$ cat src/rtl/conv_pkg.sv
`default_nettype none
// +--------------------------------------------------------------------------+
// | Package  : conv_pkg                                                       |
// | Purpose  : Shared sizes and frame-type encoding for the conv operand path |
// | Revision : 1.0                                                            |
// +--------------------------------------------------------------------------+
package conv_pkg;

    localparam int ELEM_W      = 4;
    localparam int NUM_ELEM    = 32;
    localparam int HOLD_CYCLES = 53;
    localparam int VEC_W       = NUM_ELEM * ELEM_W;
    localparam int CNT_W       = $clog2(NUM_ELEM);
    localparam int BUSY_W      = $clog2(HOLD_CYCLES + 1);

    typedef enum logic {
        FT_IFM    = 1'b0,
        FT_WEIGHT = 1'b1
    } frame_type_e;

endpackage
`default_nettype wire

$ cat src/rtl/conv_frame_collector.sv
`default_nettype none
// +--------------------------------------------------------------------------+
// | Module   : conv_frame_collector                                           |
// | Purpose  : Assembles serial elements into one frame, flags type changes   |
// | Revision : 1.0                                                            |
// +--------------------------------------------------------------------------+
module conv_frame_collector
    import conv_pkg::*;
(
    input  logic               clk,
    input  logic               rst_n,
    input  logic               beat,
    input  frame_type_e        beat_type,
    input  logic [ELEM_W-1:0]  beat_data,
    output logic               at_last,
    output logic               frame_done,
    output frame_type_e        frame_type,
    output logic [VEC_W-1:0]   frame_data,
    output logic               err
);

    localparam logic [CNT_W-1:0] c_last_idx = CNT_W'(NUM_ELEM - 1);

    logic [CNT_W-1:0]          r_cnt;
    frame_type_e               r_type;
    logic [VEC_W-ELEM_W-1:0]   r_buf;
    logic                      r_err;
    logic                      w_mismatch;
    logic [CNT_W-1:0]          w_wr_idx;

    // A type change restarts the frame with the offending beat as element 0
    assign w_mismatch = beat && (r_cnt != '0) && (beat_type != r_type);
    assign w_wr_idx   = w_mismatch ? '0 : r_cnt;

    assign at_last    = (r_cnt == c_last_idx);
    assign frame_done = beat && !w_mismatch && (r_cnt == c_last_idx);
    assign frame_type = r_type;
    assign frame_data = {beat_data, r_buf};
    assign err        = r_err;

    always_ff @(posedge clk or negedge rst_n) begin
        if (!rst_n) begin
            r_cnt  <= '0;
            r_type <= FT_IFM;
            r_buf  <= '0;
            r_err  <= 1'b0;
        end else begin
            r_err <= w_mismatch;
            if (beat) begin
                if (w_wr_idx == '0) begin
                    r_type <= beat_type;
                end
                if (w_wr_idx != c_last_idx) begin
                    r_buf[int'(w_wr_idx)*ELEM_W +: ELEM_W] <= beat_data;
                end
                r_cnt <= (w_wr_idx == c_last_idx) ? '0 : w_wr_idx + 1'b1;
            end
        end
    end

endmodule
`default_nettype wire

$ cat src/rtl/conv_operand_loader.sv
`default_nettype none
// +--------------------------------------------------------------------------+
// | Module   : conv_operand_loader                                            |
// | Purpose  : Streams IFM/weight frames into the convolution engine vectors  |
// | Revision : 1.0                                                            |
// +--------------------------------------------------------------------------+
module conv_operand_loader
    import conv_pkg::*;
(
    input  logic               clk,
    input  logic               rst_n,
    input  logic               s_valid,
    output logic               s_ready,
    input  logic               s_is_weight,
    input  logic [ELEM_W-1:0]  s_data,
    output logic               in_valid,
    output logic               weight_valid,
    output logic [VEC_W-1:0]   ifm_vec,
    output logic [VEC_W-1:0]   weight_vec,
    output logic               frame_err
);

    logic               w_beat;
    logic               w_at_last;
    logic               w_frame_done;
    frame_type_e        w_frame_type;
    logic [VEC_W-1:0]   w_frame_data;
    logic               w_issue;

    logic               r_pend_full;
    frame_type_e        r_pend_type;
    logic [VEC_W-1:0]   r_pend_data;
    logic [BUSY_W-1:0]  r_busy;

    assign w_issue = r_pend_full && (r_busy == '0);
    // Only the completing beat needs the slot; it may land as the slot drains
    assign s_ready = rst_n && !(w_at_last && r_pend_full && !w_issue);
    assign w_beat  = s_valid && s_ready;

    conv_frame_collector u_collector (
        .clk        (clk),
        .rst_n      (rst_n),
        .beat       (w_beat),
        .beat_type  (frame_type_e'(s_is_weight)),
        .beat_data  (s_data),
        .at_last    (w_at_last),
        .frame_done (w_frame_done),
        .frame_type (w_frame_type),
        .frame_data (w_frame_data),
        .err        (frame_err)
    );

    always_ff @(posedge clk or negedge rst_n) begin
        if (!rst_n) begin
            r_pend_full  <= 1'b0;
            r_pend_type  <= FT_IFM;
            r_pend_data  <= '0;
            r_busy       <= '0;
            in_valid     <= 1'b0;
            weight_valid <= 1'b0;
            ifm_vec      <= '0;
            weight_vec   <= '0;
        end else begin
            in_valid     <= 1'b0;
            weight_valid <= 1'b0;

            // Weight issue leaves the timer idle; only IFM occupies the engine
            if (w_issue) begin
                if (r_pend_type == FT_IFM) begin
                    ifm_vec  <= r_pend_data;
                    in_valid <= 1'b1;
                    r_busy   <= BUSY_W'(HOLD_CYCLES);
                end else begin
                    weight_vec   <= r_pend_data;
                    weight_valid <= 1'b1;
                end
            end else if (r_busy != '0) begin
                r_busy <= r_busy - 1'b1;
            end

            if (w_frame_done) begin
                r_pend_data <= w_frame_data;
                r_pend_type <= w_frame_type;
                r_pend_full <= 1'b1;
            end else if (w_issue) begin
                r_pend_full <= 1'b0;
            end
        end
    end

endmodule
`default_nettype wire
$ cat config.mk
export PLATFORM = asap7
export DESIGN_NAME = conv_operand_loader
export DESIGN_NICKNAME = d
export VERILOG_FILES = /design/src/rtl/conv_pkg.sv /design/src/rtl/conv_frame_collector.sv /design/src/rtl/conv_operand_loader.sv
export SDC_FILE = /design/constraint.sdc
export NUM_CORES = 1
export LEC_CHECK = 0
export BUFFER_PORTS_ARGS = -buffer_cell BUFx2_ASAP7_75t_R
export CORE_AREA = 1.5 1.5 35.3 22
export CORNER = WC
export DETAILED_ROUTE_END_ITERATION = 10
export DIE_AREA = 0 0 36.8 23.5
export GPL_TIMING_DRIVEN = 0
export PLACE_DENSITY = 0.72
export SETUP_SLACK_MARGIN = 50.0
export SYNTH_ARGS = -nofsm -noshare
export SYNTH_HDL_FRONTEND = slang
export SYNTH_SLANG_ARGS = --single-unit
$ cat constraint.sdc
# times in ps, capacitances in fF
create_clock -name clk -period 442 [get_ports clk]
set_input_delay 44.2 -clock clk [delete_from_list [all_inputs] [get_ports clk]]
set_output_delay 44.2 -clock clk [all_outputs]
set_load 1 [all_outputs]
Word-level counts from Yosys, hierarchy flattened
Index checks and enable logic that the tools add are counted.
{"block": "totals", "ff_bits": 525, "input_bits": 8, "output_inout_bits": 260, "word_cells": 58}
{"block": "op_classes", "add_sub_neg": 3, "eq_ne": 5, "n_shift": 2, "muxes": 12, "bitwise": 1, "reduce_logical": 23}
{"op": "124-bit bitwise mux", "count": 1}
{"op": "4-bit by 33-bit variable shift with 124-bit output, first input constant", "count": 1}
{"op": "4-bit by 33-bit variable part select with 124-bit output", "count": 1}
{"op": "7-bit negator with 33-bit output", "count": 1}
{"op": "6-bit two-way mux", "count": 3}
{"op": "5-bit equality test, second input constant", "count": 2}
{"op": "5-bit two-way mux", "count": 2}
{"op": "2-bit AND reduction", "count": 5}
{"op": "1-bit logical AND", "count": 9}
{"op": "6-bit logical NOT", "count": 1}
{"op": "1-bit two-way mux", "count": 6}
{"op": "6-bit nonzero test", "count": 1}
{"op": "6-bit by 1-bit subtractor with 6-bit output, second input constant", "count": 1}
{"op": "5-bit by 1-bit adder with 5-bit output, second input constant", "count": 1}
{"op": "5-bit logical NOT", "count": 1}
{"op": "5-bit != test, second input constant", "count": 1}
{"op": "5-bit nonzero test", "count": 1}
{"op": "2-bit nonzero test", "count": 2}
{"op": "1-bit logical NOT", "count": 3}
{"op": "2-bit != test, second input constant", "count": 1}
{"op": "1-bit != test", "count": 1}
{"op": "1-bit inverter", "count": 1}

Depth between registers and ports, before layout
{"block": "logic_depth", "word_depth": 13, "ltp_mapped": 10, "ltp_nobuf": 6}

Hierarchy
From an unflattened synthesis, not the netlist that was laid out.
{"block": "hier_totals", "cells_unflattened": 2221, "area_unflattened_um2": 339.102}
{"module": "conv_operand_loader", "n_inst": 1, "cells_each": 1536, "area_each_um2": 243.748, "seq_area_each_um2": 149.358}
{"module": "conv_frame_collector", "n_inst": 1, "cells_each": 685, "area_each_um2": 95.353, "seq_area_each_um2": 49.659}

Worst setup path before layout
OpenSTA, ideal clock, no wires.
{"block": "synth_timing", "path_type": "register to register", "startpoint": "register r_busy[0]", "endpoint": "register ifm_vec[38]", "setup_time_ps": 34.1, "arrival_time_ps": 447.0, "required_ps": 407.9, "setup_slack_ps": -39.1, "path_stages_with_launch": 8, "path_buffers": 2, "synth_period_minus_slack_ps": 481.1, "cell_sequence": "DFFASRHQNx1 AND4x1 NAND2x1 OR3x1 INVx1 BUFx2 BUFx2 OA21x2"}
{"block": "synth_via", "elab_chain_cells": 3}
{"element": "from (decl)", "line_no": "conv_operand_loader.sv:33", "rtl": "logic [BUSY_W-1:0] r_busy;"}
{"element": "from (signal assigned)", "line_no": "conv_operand_loader.sv:72", "rtl": "r_busy <= BUSY_W'(HOLD_CYCLES);"}
{"element": "from (signal assigned)", "line_no": "conv_operand_loader.sv:78", "rtl": "r_busy <= r_busy - 1'b1;"}
{"element": "6-bit logical NOT", "line_no": "conv_operand_loader.sv:35", "rtl": "assign w_issue = r_pend_full && (r_busy == '0);"}
{"element": "1-bit logical AND", "line_no": "conv_operand_loader.sv:35"}
{"element": "2-bit AND reduction (no source line)"}
{"element": "to (signal assigned)", "line_no": "conv_operand_loader.sv:70", "rtl": "ifm_vec <= r_pend_data;"}
{"element": "to (decl)", "line_no": "conv_operand_loader.sv:18", "rtl": "output logic [VEC_W-1:0] ifm_vec,"}
Every way passes these cells.
A chain may end at the register's enable or synchronous reset.

Final worst setup path
{"block": "layout_timing", "startpoint": "register u_collector.r_cnt[0]", "endpoint": "register u_collector.r_buf[120]"}
{"block": "layout_via", "elab_chain_cells": 12, "elab_cells_between_ends": 16, "cone_classes": "add/sub (1); eq/ne (2); shift (2); mux (2); reduce/logical (9)"}
{"element": "from (decl)", "line_no": "conv_frame_collector.sv:24", "rtl": "logic [CNT_W-1:0] r_cnt;"}
{"element": "from (signal assigned)", "line_no": "conv_frame_collector.sv:56", "rtl": "r_cnt <= (w_wr_idx == c_last_idx) ? '0 : w_wr_idx + 1'b1;"}
{"element": "5-bit equality test", "line_no": "conv_frame_collector.sv:35", "rtl": "assign at_last = (r_cnt == c_last_idx);"}
{"element": "1-bit logical AND (2 in a row)", "line_no": "conv_operand_loader.sv:37", "rtl": "assign s_ready = rst_n && !(w_at_last && r_pend_full && !w_issue);"}
{"element": "1-bit logical NOT", "line_no": "conv_operand_loader.sv:37"}
{"element": "1-bit logical AND", "line_no": "conv_operand_loader.sv:37"}
{"element": "1-bit logical AND", "line_no": "conv_operand_loader.sv:38", "rtl": "assign w_beat = s_valid && s_ready;"}
{"element": "1-bit logical AND (2 in a row)", "line_no": "conv_frame_collector.sv:32", "rtl": "assign w_mismatch = beat && (r_cnt != '0) && (beat_type != r_type);"}
{"element": "5-bit two-way mux", "line_no": "conv_frame_collector.sv:33", "rtl": "assign w_wr_idx = w_mismatch ? '0 : r_cnt;"}
{"element": "7-bit negator with 33-bit output", "line_no": "conv_frame_collector.sv:54", "rtl": "r_buf[int'(w_wr_idx)*ELEM_W +: ELEM_W] <= beat_data;"}
{"element": "4-bit by 33-bit variable part select with 124-bit output or 4-bit by 33-bit variable shift with 124-bit output (tied branches)", "line_no": "conv_frame_collector.sv:54"}
{"element": "124-bit bitwise mux", "line_no": "conv_frame_collector.sv:54"}
{"element": "to (signal, indexed assignment)", "line_no": "conv_frame_collector.sv:54"}
{"element": "to (decl)", "line_no": "conv_frame_collector.sv:26", "rtl": "logic [VEC_W-ELEM_W-1:0] r_buf;"}
Parallel ways exist; a longest one is shown, timed or not.

==> impl.org <==
** Outcome
- The run finished, with violations left.
- The final reports fail on setup timing.

** Route
- Before antenna repair, the detailed router went through 4 iterations.
- In this run the remaining antenna-violating nets after routing total 0.
- For this run, design rule violations remaining after detail routing come to 0.
- Routed via count divided by cell count :: 7.13
- The routed layout has 24104 vias.
- After the first detailed-routing iteration, the DRC count stood at ~570.
- Wirelength per Cell :: 2.53 µm
- Total wire length after detailed routing :: ~8.5 mm

** Power
- IR analysis of the VDD net gives a maximum drop of 3.65 mV.
- In this run the static leakage power is 6720 nW.
- Dividing total power by cell area gives a power density of 4720 mW/mm².

** STA
- Final setup violation count :: 502
- Headroom to the max-slew limit :: between 20 and 25%
- Unrepaired setup endpoints after global routing :: yes
- The max-slew violation total from the final report was 0.
- Across all setup checks in the final design, the least slack found is -82.2 ps.
- Worst Hold Slack :: 9.71 ps
- Dividing the final minimum period by the clock period gives 119%.
- For the pin with the worst max-slew slack, the measured transition is 246 ps.
- Setup total negative slack on the finished layout was measured at -21087 ps.
- Timing would allow up to ~1900 MHz.
- The final number of hold-violating endpoints was 0.
- Final critical delay including setup and external delays :: approximately 520 ps
- Clk_skew :: around 17 ps

** Logic synthesis
- Number of different library cells in the post-synthesis netlist :: 31
- Simple-Gate Fraction of Synth Area :: 15.9%
- Cell Area, Synth :: 339 µm²
- Ranked by total cell area, the synthesized netlist is headed by DFFASRHQNx1_ASAP7_75t_R, OA21x2_ASAP7_75t_R, NAND2x1_ASAP7_75t_R.
- In the synthesized netlist the async set-or-reset flop fraction comes to 100%.
- Of the total synthesized cell area, the portion taken by full adders, half adders and majority gates is 0%.
- The synthesized design devotes to its leading area cell type 58.7% of total area.
- Number of synthesis warnings :: 1
- Synth Area per Inst :: 0.157 µm²
- In the synthesized netlist the dominant register cell turns out to be DFFASRHQNx1_ASAP7_75t_R.
- Number of register bits inferred by synthesis :: 525
- Counting every instance in the synthesized netlist gives 2159.
- After synthesis, the largest family of logic cells by area is compound AO/OA/AOI/OAI gates.
- Synthesized-area fraction occupied by ao, oa, aoi and oai cells :: 17.8%
- Of the total synthesized cell area, the portion taken by XOR and XNOR cells is 0.473%.
- Summed over all instances, the cell type with the most area after synthesis is DFFASRHQNx1_ASAP7_75t_R.
- Sequential fraction of the synthesis area :: between 50% and 60%

** Placement
- DP Wirelength :: 5.71 mm
- The count of buffers added on input and output ports is 266.
- GP Congestion :: between 0.6 and 0.7
- Cell Count Post-Placement :: 3145

** Critical path
- The startpoint identified for the worst register-to-register timing path is u_collector.r_cnt[0].
- STA puts the critical path data required time at 542 ps.
- In this run the register-to-register setup slack is -82 ps.
- The number of cells on the worst reg-to-reg path is 7.
- R2r endpoint :: u_collector.r_buf[120]
- Data arrival, critical path :: 624 ps
- The worst setup path is launched from a flip-flop.
- Along the worst path, the maximum fanout reaches 6.
- CP Capture Type :: flip-flop
- Crit path kind :: flip-flop to flip-flop

** Floorplanning
- Cell Rows :: between 70 and 80
- Die outline width :: 36.8 µm
- Die area :: 865 µm²
- The die is 23.5 µm tall.
- Once the floorplan was initialized, standard cells occupied 49.6% of the core.
- The floorplan step defined a core boundary enclosing 683 µm².
- Ports placed on the boundary :: 268

** Global routing
- The number of global-route vias before repair was 21017.
- The first global-routing pass estimated 12.2 mm of wire.
- Largest net degree at the start of global routing :: between 70 and 80
- For this run, the total global-route usage over all layers was measured as between 10% and 20%.
- Total overflow reported by the global router :: 0

** Layout
- For this run, the post-layout net count is ~3200.
- Number of non-filler instances in the completed layout :: 3380
- Layout fillers :: 3170
- The repair_antennas step left the layout with diodes totalling 0.
- Layout cell share with drive strength beyond 1 :: 41.2%
- Relative to the synthesized area, the layout overhead comes to 34.5%.

** CTS
- After clock tree synthesis, the clock-pin slew on the worst setup and hold paths is about 27 ps.
- H-tree Lvls :: 1
- Counting the buffers created by CTS gives 27.
- The clock passes through at most 3 buffers.
- Number of clock sinks :: 525
- Cell at the root of the clock tree :: BUFx8_ASAP7_75t_R
- Clock latency on the worst-skew pair, taken at its later pin, is 144 ps.
- TritonCTS built the clock tree.

** Flow run
- Max-Cap Viols :: 0

** Worst hold path
- The min-delay analysis places its worst path in the category input port to async pin.
sequential cells by signal (all words and copies together) (netlist names):
register / flops
weight_vec: 128
r_pend_full: 1
r_pend_data: 128
u_collector.r_buf: 124
r_pend_type: 1
u_collector.r_cnt: 5
ifm_vec: 128
weight_valid: 1
r_busy: 6
u_collector.err: 1
in_valid: 1
u_collector.frame_type: 1
worst max-delay path by stage:
stage | from | to | depth (start not counted)
after global routing | u_collector.r_cnt[0] | u_collector.r_buf[120] | 7
after global placement | rst_n | u_collector.r_buf[83] | 7
after floorplan | u_collector.r_cnt[1] | r_pend_data[100] | 10
final | u_collector.r_cnt[0] | u_collector.r_buf[120] | 7
after detailed placement | rst_n | u_collector.r_buf[121] | 9
after CTS | u_collector.r_cnt[0] | u_collector.r_buf[120] | 7
per-stage QoR:
stage	setup slack (ps)	util [%]	area (µm²)	power, mW
CTS	-64.2	63.4	433	2.13
global route	-81.3	66.7	456	2.21
finish	-82.2	66.7	456	2.15
detailed placement	-188	58.4	399	1.33
floorplan	-22.7	-	370	1.25
global placement	-2009	57.8	395	1.34
final cells by class:
| cell class | count | area (µm²) | area share, % |
|---|---|---|---|
| clock inverters | 14 | 1.22 | 0.268 |
| flip-flops and latches | 525 | 199 | 43.6 |
| plain buffers | 133 | 25.5 | 5.58 |
| tie cells | 525 | 23.0 | 5.03 |
| well taps | 188 | 5.48 | 1.20 |
| inverters | 320 | 14.1 | 3.09 |
| clock buffers | 35 | 9.51 | 2.08 |
| multi-input cells | 1180 | 124 | 27.2 |
| repair buffers | 460 | 54.4 | 11.9 |
power breakdown:
part | leakage [nW] | switching [mW] | total, mW | internal, mW
clock | 224 | 0.377 | 0.744 | 0.367
sequential | 1210 | 0.0516 | 0.935 | 0.882
combinational | 5290 | 0.253 | 0.473 | 0.215
total | 6720 | 0.681 | 2.15 | 1.47
per-layer routing:
layer / vias to the layer above / GRT usage [%] / wire [µm]
M3: 2030 / 20.4 / 3840
M1: 8313 / - / -
M6: 0 / 0 / 16
M4: 264 / 4.67 / 1370
M7: - / 0 / 0
M5: 16 / 1.31 / 169
M2: 13481 / 28.3 / 3160
kinds of logic (layout without fill, tap and decap cells):
kind of cell | after synthesis | after routing
buf+inv | 453 | 962
simple gates | 598 | 598
other cells | 1 | 525
flops | 525 | 525
compound gates | 572 | 572
xor+xnor | 10 | 10
Yosys cell counts (2+ instances only):
cell type and instances:
BUFx3_ASAP7_75t_R 6, BUFx2_ASAP7_75t_R 118, XNOR2x2_ASAP7_75t_R 9, OA211x2_ASAP7_75t_R 2, OR2x2_ASAP7_75t_R 6, AO21x1_ASAP7_75t_R 48, DFFASRHQNx1_ASAP7_75t_R 525, NAND2x1_ASAP7_75t_R 326
AND5x1_ASAP7_75t_R 4, OR5x1_ASAP7_75t_R 6, AOI21x1_ASAP7_75t_R 140, OAI21x1_ASAP7_75t_R 13, AND4x1_ASAP7_75t_R 19, OR3x1_ASAP7_75t_R 11, OA21x2_ASAP7_75t_R 366, AND3x1_ASAP7_75t_R 38
AND2x2_ASAP7_75t_R 135, INVx1_ASAP7_75t_R 319, BUFx6f_ASAP7_75t_R 8, NOR2x1_ASAP7_75t_R 12, AO31x2_ASAP7_75t_R 2, OR4x1_ASAP7_75t_R 37
cells in the final DEF, fill, tap and decap left out, types with 7 or more instances in the layout:
master	instances
BUFx12f_ASAP7_75t_R	144
BUFx16f_ASAP7_75t_R	25
NAND2x2_ASAP7_75t_R	120
AOI21x1_ASAP7_75t_R	140
OR3x1_ASAP7_75t_R	9
INVx4_ASAP7_75t_R	7
BUFx6f_ASAP7_75t_R	78
NAND2x1_ASAP7_75t_R	207
INVx1_ASAP7_75t_R	315
BUFx2_ASAP7_75t_R	325
BUFx8_ASAP7_75t_R	7
AND2x2_ASAP7_75t_R	130
AND3x1_ASAP7_75t_R	36
DFFASRHQNx1_ASAP7_75t_R	525
NOR2x2_ASAP7_75t_R	7
BUFx3_ASAP7_75t_R	31
XNOR2x2_ASAP7_75t_R	9
AND4x2_ASAP7_75t_R	9
OR4x1_ASAP7_75t_R	35
AND4x1_ASAP7_75t_R	10
OA21x2_ASAP7_75t_R	366
BUFx4f_ASAP7_75t_R	7
BUFx24_ASAP7_75t_R	7
AO21x1_ASAP7_75t_R	47
TIEHIx1_ASAP7_75t_R	525
OAI21x1_ASAP7_75t_R	13
worst max-delay path, cell delays in order (launching register included):
cell	delay, ps
DFFASRHQNx1_ASAP7_75t_R	124
BUFx3_ASAP7_75t_R	50
AND4x2_ASAP7_75t_R	37
OR3x1_ASAP7_75t_R	54
BUFx3_ASAP7_75t_R	40
OR3x2_ASAP7_75t_R	67
OR4x1_ASAP7_75t_R	82
OAI21x1_ASAP7_75t_R	26
repair_timing:
| item | 4_1_cts | 5_1_grt |
|---|---|---|
| setup endpoints to repair | 520 | 520 |
| gates cloned | 39 | 33 |
| setup buffers | 71 | 29 |
| hold buffers | 14 | 0 |
| hold endpoints to repair | 160 | 0 |
| pin swaps | 48 | 25 |
No activity file was read; power rests on OpenSTA's default activity.
